This run uses the IHP SG13G2 PDK with a modified .lib file. The gates' delay, capacitance and power values were changed, so the results differ from those of the original IHP SG13G2. The other PDK files (.lef, .gds, wire RC) are unchanged.

### src/rtl/conv_input_feeder.sv
// conv_input_feeder: streams one feature tile and its kernel weights into a PARA_X x PARA_Y conv unit.
// Define FEEDER_PING_PONG_EN for double-banked tile/weight storage that accepts writes while streaming.
module conv_input_feeder #(
    parameter int DATA_WIDTH        = 16,
    parameter int PARA_X            = 3,
    parameter int PARA_Y            = 3,
    parameter int KERNEL_SIZE_MAX   = 5,
    parameter int KERNEL_SIZE_WIDTH = 4,
    localparam int TILE_AW = $clog2((PARA_X + KERNEL_SIZE_MAX - 1) * (PARA_Y + KERNEL_SIZE_MAX - 1)),
    localparam int WGT_AW  = $clog2(KERNEL_SIZE_MAX * KERNEL_SIZE_MAX)
) (
    input  logic                                clk,
    input  logic                                rst,
    input  logic                                start,
    input  logic [KERNEL_SIZE_WIDTH-1:0]        kernel_size,
    input  logic                                tile_wr_en,
    input  logic [TILE_AW-1:0]                  tile_wr_addr,
    input  logic [DATA_WIDTH-1:0]               tile_wr_data,
    input  logic                                weight_wr_en,
    input  logic [WGT_AW-1:0]                   weight_wr_addr,
    input  logic [DATA_WIDTH-1:0]               weight_wr_data,
    input  logic                                result_ready,
    output logic [PARA_X*PARA_Y*DATA_WIDTH-1:0] input_data,
    output logic [DATA_WIDTH-1:0]               weight,
    output logic                                conv_rst_n,
    output logic                                busy,
    output logic                                done,
    output logic                                cfg_err
);
    localparam int TILE_W = PARA_Y + KERNEL_SIZE_MAX - 1;
    localparam int TILE_N = (PARA_X + KERNEL_SIZE_MAX - 1) * TILE_W;
    localparam int WGT_N  = KERNEL_SIZE_MAX * KERNEL_SIZE_MAX;
    localparam int CW     = $clog2(WGT_N);
`ifdef FEEDER_PING_PONG_EN
    localparam int NB = 2;
`else
    localparam int NB = 1;
`endif
    localparam int TIW = $clog2(NB * TILE_N);
    localparam int WIW = $clog2(NB * WGT_N);

    typedef enum logic [1:0] {IDLE, STREAM, WAIT, DONE} state_t;

    state_t                       state_q, state_d;
    logic [KERNEL_SIZE_WIDTH-1:0] k_q, k_d;
    logic [CW-1:0]                c_q, c_d, r_q, r_d, s_q, s_d;
    logic [DATA_WIDTH-1:0]        weight_q, weight_d;
    logic                         cfg_err_q, cfg_err_d;
    logic                         legal, last, wrap, rd_bank, wr_bank, wr_ok;
    int                           ci, ri, si, ki, rd_tbase, rd_wbase, wr_tbase, wr_wbase;

    logic [DATA_WIDTH-1:0] tile_mem [NB*TILE_N];
    logic [DATA_WIDTH-1:0] w_mem    [NB*WGT_N];

`ifdef FEEDER_PING_PONG_EN
    logic bank_q, bank_d;
    assign bank_d  = bank_q ^ (state_q == IDLE && start && legal);
    assign rd_bank = bank_q;
    assign wr_bank = ~bank_q;
    assign wr_ok   = 1'b1;
    always_ff @(posedge clk or negedge rst) begin
        if (!rst) bank_q <= 1'b0;
        else      bank_q <= bank_d;
    end
`else
    assign rd_bank = 1'b0;
    assign wr_bank = 1'b0;
    assign wr_ok   = state_q == IDLE;
`endif

    assign ci       = int'(c_q);
    assign ri       = int'(r_q);
    assign si       = int'(s_q);
    assign ki       = int'(k_q);
    assign rd_tbase = rd_bank ? TILE_N : 0;
    assign rd_wbase = rd_bank ? WGT_N : 0;
    assign wr_tbase = wr_bank ? TILE_N : 0;
    assign wr_wbase = wr_bank ? WGT_N : 0;
    assign legal    = kernel_size == KERNEL_SIZE_WIDTH'(3) || kernel_size == KERNEL_SIZE_WIDTH'(5);
    assign last     = ci == ki * ki - 1;
    assign wrap     = si == ki - 1;

    always_ff @(posedge clk) begin
        if (tile_wr_en && wr_ok && int'(tile_wr_addr) < TILE_N)
            tile_mem[TIW'(wr_tbase + int'(tile_wr_addr))] <= tile_wr_data;
        if (weight_wr_en && wr_ok && int'(weight_wr_addr) < WGT_N)
            w_mem[WIW'(wr_wbase + int'(weight_wr_addr))] <= weight_wr_data;
    end

    always_comb begin
        state_d   = state_q;
        k_d       = k_q;
        c_d       = c_q;
        r_d       = r_q;
        s_d       = s_q;
        cfg_err_d = 1'b0;
        weight_d  = state_q == STREAM ? w_mem[WIW'(rd_wbase + ci)] : '0;
        case (state_q)
            IDLE: if (start) begin
                state_d   = legal ? STREAM : IDLE;
                k_d       = legal ? kernel_size : k_q;
                cfg_err_d = !legal;
            end
            STREAM: begin
                state_d = last ? WAIT : STREAM;
                c_d     = last ? '0 : c_q + 1'b1;
                r_d     = last ? '0 : (wrap ? r_q + 1'b1 : r_q);
                s_d     = (last || wrap) ? '0 : s_q + 1'b1;
            end
            WAIT:    state_d = result_ready ? DONE : WAIT;
            default: state_d = IDLE;
        endcase
    end

    // Word 0 of each PARA_Y group is the rightmost column of that group.
    always_comb begin
        input_data = '0;
        if (state_q == STREAM) begin
            if (ci == 0) begin
                for (int x = 0; x < PARA_X; x++)
                    for (int j = 0; j < PARA_Y; j++)
                        input_data[(x*PARA_Y + PARA_Y-1-j)*DATA_WIDTH +: DATA_WIDTH] =
                            tile_mem[TIW'(rd_tbase + x*TILE_W + j)];
            end else if (ci < ki) begin
                for (int x = 0; x < PARA_X; x++)
                    input_data[x*DATA_WIDTH +: DATA_WIDTH] =
                        tile_mem[TIW'(rd_tbase + x*TILE_W + PARA_Y-1 + ci)];
            end else if (si == 0) begin
                for (int j = 0; j < PARA_Y; j++)
                    input_data[(PARA_Y-1-j)*DATA_WIDTH +: DATA_WIDTH] =
                        tile_mem[TIW'(rd_tbase + (PARA_X-1 + ri)*TILE_W + j)];
            end else begin
                input_data[DATA_WIDTH-1:0] =
                    tile_mem[TIW'(rd_tbase + (PARA_X-1 + ri)*TILE_W + PARA_Y-1 + si)];
            end
        end
    end

    always_ff @(posedge clk or negedge rst) begin
        if (!rst) begin
            state_q   <= IDLE;
            k_q       <= '0;
            c_q       <= '0;
            r_q       <= '0;
            s_q       <= '0;
            weight_q  <= '0;
            cfg_err_q <= 1'b0;
        end else begin
            state_q   <= state_d;
            k_q       <= k_d;
            c_q       <= c_d;
            r_q       <= r_d;
            s_q       <= s_d;
            weight_q  <= weight_d;
            cfg_err_q <= cfg_err_d;
        end
    end

    assign weight     = weight_q;
    assign cfg_err    = cfg_err_q;
    assign busy       = state_q != IDLE;
    assign done       = state_q == DONE;
    assign conv_rst_n = state_q == STREAM || state_q == WAIT;
endmodule

### config.mk
export PLATFORM = ihp-sg13g2
export DESIGN_NAME = conv_input_feeder
export DESIGN_NICKNAME = d
export VERILOG_FILES = /design/src/rtl/conv_input_feeder.sv
export SDC_FILE = /design/constraint.sdc
export NUM_CORES = 2
export LEC_CHECK = 0
export BUFFER_PORTS_ARGS = -buffer_cell sg13g2_buf_2
export CAP_MARGIN = 20
export CELL_PAD_IN_SITES_DETAIL_PLACEMENT = 1
export CELL_PAD_IN_SITES_GLOBAL_PLACEMENT = 1
export CORE_ASPECT_RATIO = 0.7
export CORE_MARGIN = 30
export CORE_UTILIZATION = 45
export CTS_CLUSTER_DIAMETER = 200
export DETAILED_ROUTE_END_ITERATION = 8
export LIB_FILES = /design/modified/sg13g2_stdcell_typ_1p20V_25C.lib
export PLACE_DENSITY_LB_ADDON = 0.1
export SLEW_MARGIN = 10
export SYNTH_ARGS = -nofsm -noshare
export SYNTH_HDL_FRONTEND = slang
export SYNTH_SLANG_ARGS = --single-unit
### constraint.sdc
create_clock -name clk -period 3.4 [get_ports clk]
set_clock_uncertainty 0.15 [all_clocks]
set_input_delay 0.34 -clock clk [delete_from_list [all_inputs] [get_ports clk]]
set_output_delay 0.34 -clock clk [all_outputs]
set_load 0.01 [all_outputs]
### ihp-sg13g2_excerpts/config.mk
# Some lines of ihp-sg13g2/config.mk
# A value set with ?= is a default, which the design's own settings replace.
export DONT_USE_CELLS += \
sg13g2_lgcp_1 \
sg13g2_sighold \
sg13g2_slgcp_1 \
sg13g2_dfrbp_2
export IO_PLACER_V ?= Metal2
export IO_PLACER_H ?= Metal3
export MIN_ROUTING_LAYER    ?= Metal2
export MAX_ROUTING_LAYER    ?= Metal5
### ihp-sg13g2_excerpts/tech.lef
# Some lines of ihp-sg13g2/lef/sg13g2_tech.lef
LAYER Metal1
  TYPE ROUTING ;
  DIRECTION HORIZONTAL ;
  PITCH 0.42 ;
  WIDTH 0.16 ;
END Metal1
LAYER Metal2
  TYPE ROUTING ;
  DIRECTION VERTICAL ;
  PITCH 0.48 ;
  WIDTH 0.20 ;
END Metal2
LAYER Metal3
  TYPE ROUTING ;
  DIRECTION HORIZONTAL ;
  PITCH 0.42 ;
  WIDTH 0.20 ;
END Metal3
LAYER Metal4
  TYPE ROUTING ;
  DIRECTION VERTICAL ;
  PITCH 0.48 ;
  WIDTH 0.20 ;
END Metal4
LAYER Metal5
  TYPE ROUTING ;
  DIRECTION HORIZONTAL ;
  PITCH 0.42 ;
  WIDTH 0.20 ;
END Metal5
# Some lines of ihp-sg13g2/lef/sg13g2_stdcell.lef
SITE CoreSite
  CLASS CORE ;
  SIZE 0.48 BY 3.78 ;
END CoreSite
### ihp-sg13g2_excerpts/setRC.tcl
# Some lines of ihp-sg13g2/setRC.tcl
# Resistance in kohm and capacitance in pF, per um of wire. Final timing uses extracted values instead.
set_layer_rc -layer Metal2 -resistance 2.53519E-03 -capacitance 1.69121E-04
set_layer_rc -layer Metal3 -resistance 1.54329E-03 -capacitance 1.82832E-04
set_layer_rc -layer Metal4 -resistance 6.31424E-04 -capacitance 1.66454E-04
set_layer_rc -layer Metal5 -resistance 6.84051E-04 -capacitance 8.57431E-05
set_wire_rc -signal -resistance 2.07259E-03 -capacitance 1.73072E-04
set_wire_rc -clock -resistance 2.48603E-03 -capacitance 1.44812E-04
### ihp-sg13g2_excerpts/modified/cells.lib
/* Modified .lib (not the original IHP SG13G2 values) */
/* An excerpt, not the whole library; the values are the modified ones that the flow read. It holds,
   for a selection of cell families, the type with the most instances after synthesis. It also
   covers part of the worst setup path after synthesis. Some of that path's arcs have their delay
   table, with only the index points near the path's slews and loads. Where several tables fit an
   arc's edges, the slowest sets its delay; tables that set no delay on this path are left out. The
   other tables are samples, cut to their first index points. Other cells, attributes and tables are
   omitted. */
/* /design/modified/sg13g2_stdcell_typ_1p20V_25C.lib (modified) */
library (sg13g2_stdcell_typ_1p20V_25C) {
  delay_model : table_lookup;
  capacitive_load_unit (1,pf);
  leakage_power_unit : "1pW";
  time_unit : "1ns";
  voltage_unit : "1V";
  nom_voltage : 1.2;
  power_lut_template (POWER_7x7ds1) {
    variable_1 : input_transition_time;
    variable_2 : total_output_net_capacitance;
  }
  lu_table_template (TIMING_DELAY_7x7ds1) {
    variable_1 : input_net_transition;
    variable_2 : total_output_net_capacitance;
  }
  power_lut_template (passive_POWER_7x1ds1) {
    variable_1 : input_transition_time;
  }
  cell (sg13g2_a21o_1) {
    area : 12.7008;
    pin (X) {
      direction : "output";
      function : "((A1*A2)+B1)";
      timing () {
        related_pin : "A2";
        timing_sense : positive_unate;
        timing_type : combinational;
        when : "!B1";
        cell_fall (TIMING_DELAY_7x7ds1) {
          index_1 ("0.0186, 0.0966");
          index_2 ("0.001, 0.0234");
          values ( \
            "0.0703871, 0.115523", \
            "0.0922628, 0.137859" \
          );
        }
      }
    }
    pin (A1) {
      direction : "input";
      capacitance : 0.00372308;
    }
    pin (A2) {
      direction : "input";
      capacitance : 0.00384606;
    }
    pin (B1) {
      direction : "input";
      capacitance : 0.00360533;
    }
  }
  cell (sg13g2_a21oi_1) {
    area : 9.072;
    cell_leakage_power : 148.82;
    pin (Y) {
      direction : "output";
      function : "!((A1*A2)+B1)";
    }
    pin (A1) {
      direction : "input";
      capacitance : 0.00412907;
    }
    pin (A2) {
      direction : "input";
      capacitance : 0.0041778;
    }
    pin (B1) {
      direction : "input";
      capacitance : 0.00394326;
    }
  }
  cell (sg13g2_and2_1) {
    area : 9.072;
    cell_leakage_power : 196.782;
    pin (X) {
      direction : "output";
      function : "(A*B)";
      timing () {
        related_pin : "A";
        timing_sense : positive_unate;
        timing_type : combinational;
        cell_rise (TIMING_DELAY_7x7ds1) {
          index_1 ("0.0186, 0.0966");
          index_2 ("0.001, 0.0234, 0.039");
          values ( \
            "0.0444193, 0.0905049, 0.119786", \
            "0.0659864, 0.112724, 0.141954" \
          );
        }
      }
    }
    pin (A) {
      direction : "input";
      capacitance : 0.00312735;
    }
    pin (B) {
      direction : "input";
      capacitance : 0.00311943;
    }
  }
  cell (sg13g2_buf_1) {
    area : 7.2576;
    cell_leakage_power : 143.412;
    pin (X) {
      direction : "output";
      function : "A";
      internal_power () {
        related_pin : "A";
        rise_power (POWER_7x7ds1) {
          index_1 ("0.0186, 0.0966");
          index_2 ("0.001, 0.0234, 0.039");
          values ( \
            "0.00645729, 0.00692059, 0.0069087", \
            "0.00615065, 0.00653039, 0.00661718" \
          );
        }
      }
    }
    pin (A) {
      direction : "input";
      capacitance : 0.00230866;
    }
  }
  cell (sg13g2_buf_4) {
    area : 14.5152;
    pin (X) {
      direction : "output";
      function : "A";
      timing () {
        related_pin : "A";
        timing_sense : positive_unate;
        timing_type : combinational;
        cell_fall (TIMING_DELAY_7x7ds1) {
          index_1 ("0.0186, 0.0966");
          index_2 ("0.001, 0.0936");
          values ( \
            "0.0524535, 0.106383", \
            "0.0838699, 0.138646" \
          );
        }
      }
    }
    pin (A) {
      direction : "input";
      capacitance : 0.00377619;
    }
  }
  cell (sg13g2_dfrbpq_1) {
    area : 48.9888;
    cell_leakage_power : 382.887;
    pin (Q) {
      direction : "output";
      function : "IQ";
      timing () {
        related_pin : "CLK";
        timing_sense : non_unate;
        timing_type : rising_edge;
        cell_rise (TIMING_DELAY_7x7ds1) {
          index_1 ("0.0186, 0.0966");
          index_2 ("0.001, 0.0234, 0.039");
          values ( \
            "0.126613, 0.17946, 0.214546", \
            "0.157045, 0.210359, 0.245539" \
          );
        }
      }
    }
    pin (CLK) {
      direction : "input";
      capacitance : 0.00390525;
      internal_power () {
        rise_power (passive_POWER_7x1ds1) {
          index_1 ("0.0186, 0.0966, 0.174");
          values ( \
            "0.00751182, 0.00724914, 0.00726709" \
          );
        }
      }
    }
    pin (D) {
      direction : "input";
      capacitance : 0.00200166;
    }
    pin (RESET_B) {
      direction : "input";
      capacitance : 0.00717219;
    }
    ff (IQ,IQN) {
      clear : "RESET_B'";
      clocked_on : "CLK";
      next_state : "D";
    }
  }
  cell (sg13g2_inv_1) {
    area : 5.4432;
    cell_leakage_power : 50.4026;
    pin (Y) {
      direction : "output";
      function : "!(A)";
      timing () {
        related_pin : "A";
        timing_sense : negative_unate;
        timing_type : combinational;
        cell_rise (TIMING_DELAY_7x7ds1) {
          index_1 ("0.0186, 0.0966");
          index_2 ("0.001, 0.0234, 0.039");
          values ( \
            "0.0160405, 0.0662196, 0.0999469", \
            "0.0310701, 0.0993556, 0.134427" \
          );
        }
      }
    }
    pin (A) {
      direction : "input";
      capacitance : 0.00418648;
    }
  }
  cell (sg13g2_mux2_1) {
    area : 18.144;
    cell_leakage_power : 278.363;
    pin (X) {
      direction : "output";
      function : "(!S*A0)+(S*A1)";
      internal_power () {
        related_pin : "S";
        rise_power (POWER_7x7ds1) {
          index_1 ("0.0186, 0.0966, 0.174");
          index_2 ("0.001, 0.0234");
          values ( \
            "0.00680758, 0.00709303", \
            "0.00673907, 0.00701005", \
            "0.00671567, 0.00693355" \
          );
        }
      }
    }
    pin (A0) {
      direction : "input";
      capacitance : 0.00286397;
    }
    pin (A1) {
      direction : "input";
      capacitance : 0.00297115;
    }
    pin (S) {
      direction : "input";
      capacitance : 0.00520182;
    }
  }
  cell (sg13g2_mux4_1) {
    area : 38.1024;
    pin (X) {
      direction : "output";
      function : "(A0*(!S0*!S1))+(A1*(S0*!S1))+(A2*(!S0*S1))+(A3*(S0*S1))";
      timing () {
        related_pin : "A0";
        timing_sense : positive_unate;
        timing_type : combinational;
        cell_fall (TIMING_DELAY_7x7ds1) {
          index_1 ("0.0186, 0.0966");
          index_2 ("0.001, 0.0234");
          values ( \
            "0.150501, 0.224844", \
            "0.180478, 0.255185" \
          );
        }
      }
    }
    pin (A0) {
      direction : "input";
      capacitance : 0.00286587;
    }
    pin (A1) {
      direction : "input";
      capacitance : 0.00284253;
    }
    pin (A2) {
      direction : "input";
      capacitance : 0.00286448;
    }
    pin (A3) {
      direction : "input";
      capacitance : 0.00292809;
    }
    pin (S0) {
      direction : "input";
      capacitance : 0.00849624;
    }
    pin (S1) {
      direction : "input";
      capacitance : 0.00516859;
    }
  }
  cell (sg13g2_nand2_1) {
    area : 7.2576;
    cell_leakage_power : 108.057;
    pin (Y) {
      direction : "output";
      function : "!(A*B)";
    }
    pin (A) {
      direction : "input";
      capacitance : 0.00424232;
    }
    pin (B) {
      direction : "input";
      capacitance : 0.00437784;
    }
  }
  cell (sg13g2_nand3_1) {
    area : 9.072;
    pin (Y) {
      direction : "output";
      function : "!(A*B*C)";
      timing () {
        related_pin : "B";
        timing_sense : negative_unate;
        timing_type : combinational;
        cell_fall (TIMING_DELAY_7x7ds1) {
          index_1 ("0.0186, 0.0966");
          index_2 ("0.001, 0.0234");
          values ( \
            "0.0437181, 0.154687", \
            "0.0650267, 0.182913" \
          );
        }
      }
    }
    pin (A) {
      direction : "input";
      capacitance : 0.00423326;
    }
    pin (B) {
      direction : "input";
      capacitance : 0.00442395;
    }
    pin (C) {
      direction : "input";
      capacitance : 0.00437938;
    }
  }
  cell (sg13g2_nor2_1) {
    area : 7.2576;
    cell_leakage_power : 98.679;
    pin (Y) {
      direction : "output";
      function : "!(A+B)";
      timing () {
        related_pin : "A";
        timing_sense : negative_unate;
        timing_type : combinational;
        cell_fall (TIMING_DELAY_7x7ds1) {
          index_1 ("0.0186, 0.0966");
          index_2 ("0.001, 0.0234");
          values ( \
            "0.0168485, 0.0513619", \
            "0.0344626, 0.0825755" \
          );
        }
      }
    }
    pin (A) {
      direction : "input";
      capacitance : 0.00304068;
    }
    pin (B) {
      direction : "input";
      capacitance : 0.00291906;
    }
  }
  cell (sg13g2_o21ai_1) {
    area : 9.072;
    cell_leakage_power : 146.902;
    pin (Y) {
      direction : "output";
      function : "!((A1+A2)*B1)";
      timing () {
        related_pin : "A1";
        timing_sense : negative_unate;
        timing_type : combinational;
        cell_rise (TIMING_DELAY_7x7ds1) {
          index_1 ("0.0186, 0.0966, 0.174");
          index_2 ("0.001, 0.0234, 0.039");
          values ( \
            "0.0494627, 0.165484, 0.244928", \
            "0.0705577, 0.189464, 0.269117", \
            "0.0842742, 0.209986, 0.289931" \
          );
        }
      }
    }
    pin (A1) {
      direction : "input";
      capacitance : 0.0034727;
    }
    pin (A2) {
      direction : "input";
      capacitance : 0.00344082;
    }
    pin (B1) {
      direction : "input";
      capacitance : 0.00330592;
    }
  }
  cell (sg13g2_or2_1) {
    area : 9.072;
    pin (X) {
      direction : "output";
      function : "(A+B)";
      timing () {
        related_pin : "B";
        timing_sense : positive_unate;
        timing_type : combinational;
        cell_fall (TIMING_DELAY_7x7ds1) {
          index_1 ("0.0186, 0.0966");
          index_2 ("0.001, 0.0234");
          values ( \
            "0.0860163, 0.150795", \
            "0.117977, 0.183621" \
          );
        }
      }
    }
    pin (A) {
      direction : "input";
      capacitance : 0.0029625;
    }
    pin (B) {
      direction : "input";
      capacitance : 0.00275654;
    }
  }
  cell (sg13g2_or3_1) {
    area : 12.7008;
    cell_leakage_power : 169.473;
    pin (X) {
      direction : "output";
      function : "(A+B+C)";
    }
    pin (A) {
      direction : "input";
      capacitance : 0.00311308;
    }
    pin (B) {
      direction : "input";
      capacitance : 0.00303316;
    }
    pin (C) {
      direction : "input";
      capacitance : 0.0028837;
    }
  }
  cell (sg13g2_tiehi) {
    area : 7.2576;
    cell_leakage_power : 58.6468;
    pin (L_HI) {
      direction : "output";
      function : "1";
    }
  }
  cell (sg13g2_xnor2_1) {
    area : 14.5152;
    cell_leakage_power : 130.494;
    pin (Y) {
      direction : "output";
      function : "!(A^B)";
      timing () {
        related_pin : "A";
        timing_sense : non_unate;
        timing_type : combinational;
        cell_rise (TIMING_DELAY_7x7ds1) {
          index_1 ("0.0186, 0.0966");
          index_2 ("0.001, 0.0234");
          values ( \
            "0.0353575, 0.12117", \
            "0.0532596, 0.142079" \
          );
        }
      }
    }
    pin (A) {
      direction : "input";
      capacitance : 0.00685858;
    }
    pin (B) {
      direction : "input";
      capacitance : 0.00620774;
    }
  }
}
# results with the modified .lib
# Cells and area after synthesis, for the excerpt's cell types
synth_cell_usage:
  columns: ["cell", "count", "area_um2"]
  rows:
  - ["mux2_1", 1324, 24022.7]
  - ["dfrbpq_1", 1222, 59864.3]
  - ["buf_1", 1157, 8397.0]
  - ["mux4_1", 978, 37264.1]
  - ["o21ai_1", 273, 2476.7]
  - ["a21oi_1", 207, 1877.9]
  - ["nand2_1", 188, 1364.4]
  - ["and2_1", 183, 1660.2]
  - ["nor2_1", 151, 1095.9]
  - ["buf_4", 65, 943.5]
  - ["nand3_1", 61, 553.4]
  - ["inv_1", 35, 190.5]
  - ["a21o_1", 25, 317.5]
  - ["or3_1", 25, 317.5]
  - ["xnor2_1", 21, 304.8]
  - ["or2_1", 17, 154.2]
  - ["tiehi", 1, 7.3]
  - ["types not in the excerpt (20)", 746, 7777.0]
  - ["total", 6679, 148589.0]

# Slew, load and delay along the worst setup path after synthesis
# Ideal clock, no wire load.
synth_path_start:
  kind: "register -> output"
  launch_clock_arrival_ns: 0.0000
synth_path_arcs:
  columns: ["cell", "pins", "edge_in_out", "in_slew_ns", "fanout", "load_pF", "cell_delay_ns", "t_out_ns"]
  rows:
  - ["dfrbpq_1", "CLK -> Q", "rise -> rise", 0.0000, 1, 0.0089, 0.1379, 0.1379]
  - ["buf_8", "A -> X", "rise -> rise", 0.0384, 9, 0.0437, 0.0691, 0.2070]
  - ["nand3_1", "B -> Y", "rise -> fall", 0.0301, 1, 0.0026, 0.0550, 0.2620]
  - ["buf_2", "A -> X", "fall -> fall", 0.0394, 4, 0.0117, 0.0715, 0.3335]
  - ["or4_1", "D -> X", "fall -> fall", 0.0267, 1, 0.0026, 0.1497, 0.4832]
  - ["buf_2", "A -> X", "fall -> fall", 0.0409, 3, 0.0086, 0.0687, 0.5519]
  - ["or2_1", "B -> X", "fall -> fall", 0.0231, 1, 0.0028, 0.0931, 0.6450]
  - ["mux2_1", "A0 -> X", "fall -> fall", 0.0277, 1, 0.0036, 0.1030, 0.7481]
  - ["buf_4", "A -> X", "fall -> fall", 0.0359, 6, 0.0233, 0.0724, 0.8205]
  - ["a21o_1", "A2 -> X", "fall -> fall", 0.0278, 1, 0.0036, 0.0782, 0.8987]
  - ["buf_4", "A -> X", "fall -> fall", 0.0210, 4, 0.0174, 0.0630, 0.9617]
  - ["nand2_2", "A -> Y", "fall -> rise", 0.0239, 1, 0.0089, 0.0274, 0.9891]
  - ["buf_8", "A -> X", "rise -> rise", 0.0265, 6, 0.0658, 0.0715, 1.0606]
  - ["buf_16", "A -> X", "rise -> rise", 0.0386, 10, 0.0964, 0.0711, 1.1317]
  - ["mux4_1", "S0 -> X", "rise -> fall", 0.0323, 1, 0.0028, 0.1958, 1.3275]
  - ["mux4_1", "A0 -> X", "fall -> fall", 0.0357, 1, 0.0041, 0.1674, 1.4950]
  - ["a21oi_1", "A2 -> Y", "fall -> rise", 0.0394, 1, 0.0030, 0.0521, 1.5470]
  - ["nor2_1", "A -> Y", "rise -> fall", 0.0388, 1, 0.0100, 0.0367, 1.5837]
synth_path_end:
  arrival_ns: 1.5837
  required_ns: 2.9100
  setup_slack_ns: 1.3263

# results with the modified .lib
==> summary.txt <==
Status
  • Status: complete, but fails checks
  • Failing checks: fanout limit

Place
  • Setup WS pre-CTS: just over 0.4 ns
  • Hpwl dp: between 300 and 400 mm
  • PortBufs: 216
  • Routability-driven placement congestion ratio: 0.557
  • Placed insts: around 7500

Yosys
  • Netlist cell types: 37
  • Mapped Area: 0.149 sq mm
  • Synth Area per Inst: 22.2 sq um
  • Cells after Synth: 6679
  • Seq cells post-synth: 1222
  • Seq/Total Area, Yosys: 0.403
  • Top_reg_cell synth: dfrbpq_1
  • Ys Warns: 3

Floorplan
  • Tapcells: 0
  • Site row count: around 130
  • Initial core utilization: 0.451
  • DIE AREA: 0.404 sq mm
  • Die X: roughly 750 um
  • Core region area: 0.330 sq mm
  • Die H: between 500 and 600 um
  • I/O pins: around 220

Critical path
  • Worst setup SP type: flop
  • CP startpoint: r_q[0]
  • Max FO, Critical Path: 8
  • Critical path buffer and inverter count: 4
  • CP Class: flop to output port
  • R2R Path Start: state_q[1]
  • Slowest stage delay, CP: between 0.3 and 0.4 ns
  • WP data arrival: 2.69 ns
  • Crit-path cells: buf_2 > nor2b_2 > mux2_2 > xor2_1 > buf_1 > xnor2_1 > buf_1 > mux4_1 > mux2_1 > a22oi_1 > nor2_1 > a21oi_1 > a21oi_1 > buf_2
  • Worst reg2reg path depth: 7
  • Slowest-stage cell, CP: buf_1
  • R2R Setup Slk: a little over 0.8 ns
  • CP top delay family: buffers and inverters
  • Critical Path Sink Type: output port
  • Worst endpoint required time: 2.91 ns
  • Reg-to-reg endpoint: tile_mem[9][15]

Drt
  • Via count: about 58000
  • Post-route ant nets: 0
  • Vias per cell: approximately 7.4
  • First DRT Iteration DRCs: 4247
  • Wire per inst: approximately 57 um
  • Post-Route WL: between 400 and 500 mm
  • First-pass iteration count of the detailed router: 7
  • DRC errors left: 0

Global route
  • GRT Util Overall: 0.135
  • Largest net degree at the start of global routing: 17
  • Initial antenna violation count: 5
  • First-pass GRT wire length: 598 mm
  • Vias in the first global route: between 60000 and 70000
  • Grt total ovfl: 0

Finish
  • Fraction of layout instances using a drive strength above 1: 0.0840
  • Final non-filler cell total: between 7000 and 8000
  • Final Util: 0.500
  • Layout area overhead: 10.8%
  • Fillers: 19605
  • Nets@finish: 7809

Timing
  • Final setup fails: 0
  • Setup ws final: ~0.22 ns
  • Max frequency: ~310 MHz
  • Max-slew headroom: 0.688
  • Setup TNS: 0 ns
  • Final Max Tran Viols: 0
  • Slew @ Worst Pin: just under 0.8 ns
  • RSZ-0062 raised after global routing: no
  • Max-fanout violation count: 1
  • Final Hold Vio Count: 0
  • Crit path time final: 3.18 ns
  • Tcrit/Tclk final: 0.936

Pwr
  • Power Total: 67.2 mW
  • PwrDens: 408 mW/mm^2
  • Maximum vdd drop: approximately 8 mV
  • Leak pwr: around 11000 nW

Job
  • Max_cap viols: 0

Clocking
  • Root buffer cell: buf_16
  • Clock sink count: ~1200
  • Num CTS Buffers: 202
  • CTS H-tree depth: 5
  • CTS tree: built
  • Clock tree buffer depth: 4
  • Register clock-pin slew on the reported worst setup and hold paths: 0.02 ns
  • Later-pin clock latency in the skew report: roughly 0.37 ns

Min path
  • Hold depth: 2
  • Hold crit path type: flop to flop
  • Hold Path Sink: k_q[2]
  • Min-delay src: k_q[2]
## worst max-delay path by stage
stage / cells past startpoint / to / slack (ns)
3_5_place_dp: 15 / input_data[18] / 0.40
6_report: 14 / input_data[31] / 0.22
3_3_place_gp: 14 / input_data[0] / 0.46
5_1_grt: 13 / input_data[25] / 0.001
4_1_cts: 13 / input_data[30] / 0.007
2_1_floorplan: 17 / input_data[3] / 1.33
## layout make-up
type                       count  area, sq um  area share
tie                         1184         8590      0.0522
inverter                      36          198     0.00120
timing repair buffer        1244        10500      0.0636
sequential                  1222        59900       0.364
antenna                        1         5.44   0.0000331
clock inverter                 1         7.26   0.0000441
multi-input combinational   3866        76000       0.462
clock buffer                 209         9480      0.0576
## per-stage QoR
step / hold WS, ns / cell area (sq um)
finish: 0.0934 / 165000
global route: 0.0237 / 165000
CTS: 0.000841 / 164000
detailed placement: 0.0847 / 154000
global placement: 0.0787 / 154000
floorplan: 0.105 / 157000
## layout by cell type, fill, tap and decap left out, drive strengths merged, types with 38 or more instances in the layout
cell / instances
a21oi: 208
a221oi: 84
a22oi: 83
and2: 183
buf: 1415
dfrbpq: 1222
dlygate4sd3: 38
mux2: 1325
mux4: 978
nand2: 190
nand2b: 85
nand3: 61
nor2: 151
nor2b: 59
nor3: 56
o21ai: 273
tiehi: 1184
## routing by layer
metal | GRT usage | vias up | routed length (um)
Metal5 | 0.00147 | - | 2440
Metal4 | 0.00396 | 102 | 15400
Metal3 | 0.249 | 1814 | 220000
Metal2 | 0.288 | 28665 | 201000
Metal1 | - | 27240 | -
## tightest hold or removal path: stages (launching register included)
cell,delay (ns)
dfrbpq_1,0.15
nand2_1,0.03
o21ai_1,0.03
## state kept, by name, indices dropped and copies added, names as in the netlist
| register | flops |
|---|---|
| s_q | 5 |
| k_q | 4 |
| cfg_err | 1 |
| c_q | 5 |
| weight | 16 |
| r_q | 5 |
| tile_mem | 784 |
| state_q | 2 |
| w_mem | 400 |
## where the power goes
group | switching (mW) | internal, mW
Sequential | 2.37 | 16.0
Clock | 5.51 | 10.1
Combinational | 17.3 | 15.8
## cell families (layout without fill, tap and decap cells)
logic type	after synthesis	count (layout)	share of synthesized area
AND/OR/NAND/NOR	864	864	0.0501
AO/OA/AOI/OAI	673	673	0.0458
flip-flops	1222	1222	0.403
XOR/XNOR	26	26	0.00254
multiplexers	2303	2303	0.413
other	1	1185	0.0000488
buffers and inverters	1590	1490	0.0860
## synth_stat cells, types with 2 or more instances
master | instances | share of area
mux2_1 | 1324 | 0.16
dfrbpq_1 | 1222 | 0.40
buf_1 | 1157 | 0.057
mux4_1 | 978 | 0.25
buf_2 | 319 | 0.019
o21ai_1 | 273 | 0.017
a21oi_1 | 207 | 0.013
nand2_1 | 188 | 0.0092
and2_1 | 183 | 0.011
nor2_1 | 151 | 0.0074
nand2b_1 | 85 | 0.0052
a221oi_1 | 84 | 0.0082
a22oi_1 | 83 | 0.0061
buf_4 | 65 | 0.0063
nand3_1 | 61 | 0.0037
nor2b_1 | 58 | 0.0035
nor3_1 | 56 | 0.0034
inv_1 | 35 | 0.0013
a21o_1 | 25 | 0.0021
or3_1 | 25 | 0.0021
xnor2_1 | 21 | 0.0021
or2_1 | 17 | 0.0010
buf_8 | 11 | 0.0017
nor4_1 | 10 | 0.00073
nand3b_1 | 7 | 0.00060
and3_1 | 6 | 0.00051
and4_1 | 5 | 0.00049
nand4_1 | 5 | 0.00037
xor2_1 | 5 | 0.00049
or4_1 | 4 | 0.00039
buf_16 | 2 | 0.00061
nand2_2 | 2 | 0.00015
## repair_timing
action,4_1_cts,5_1_grt
setup endpoints to repair,17,39
setup buffers,7,13
pin swaps,1,7
hold buffers,36,2
endpoints found under the hold margin,144,3
resized for setup,9,34
(Power assumes the default switching activity.)
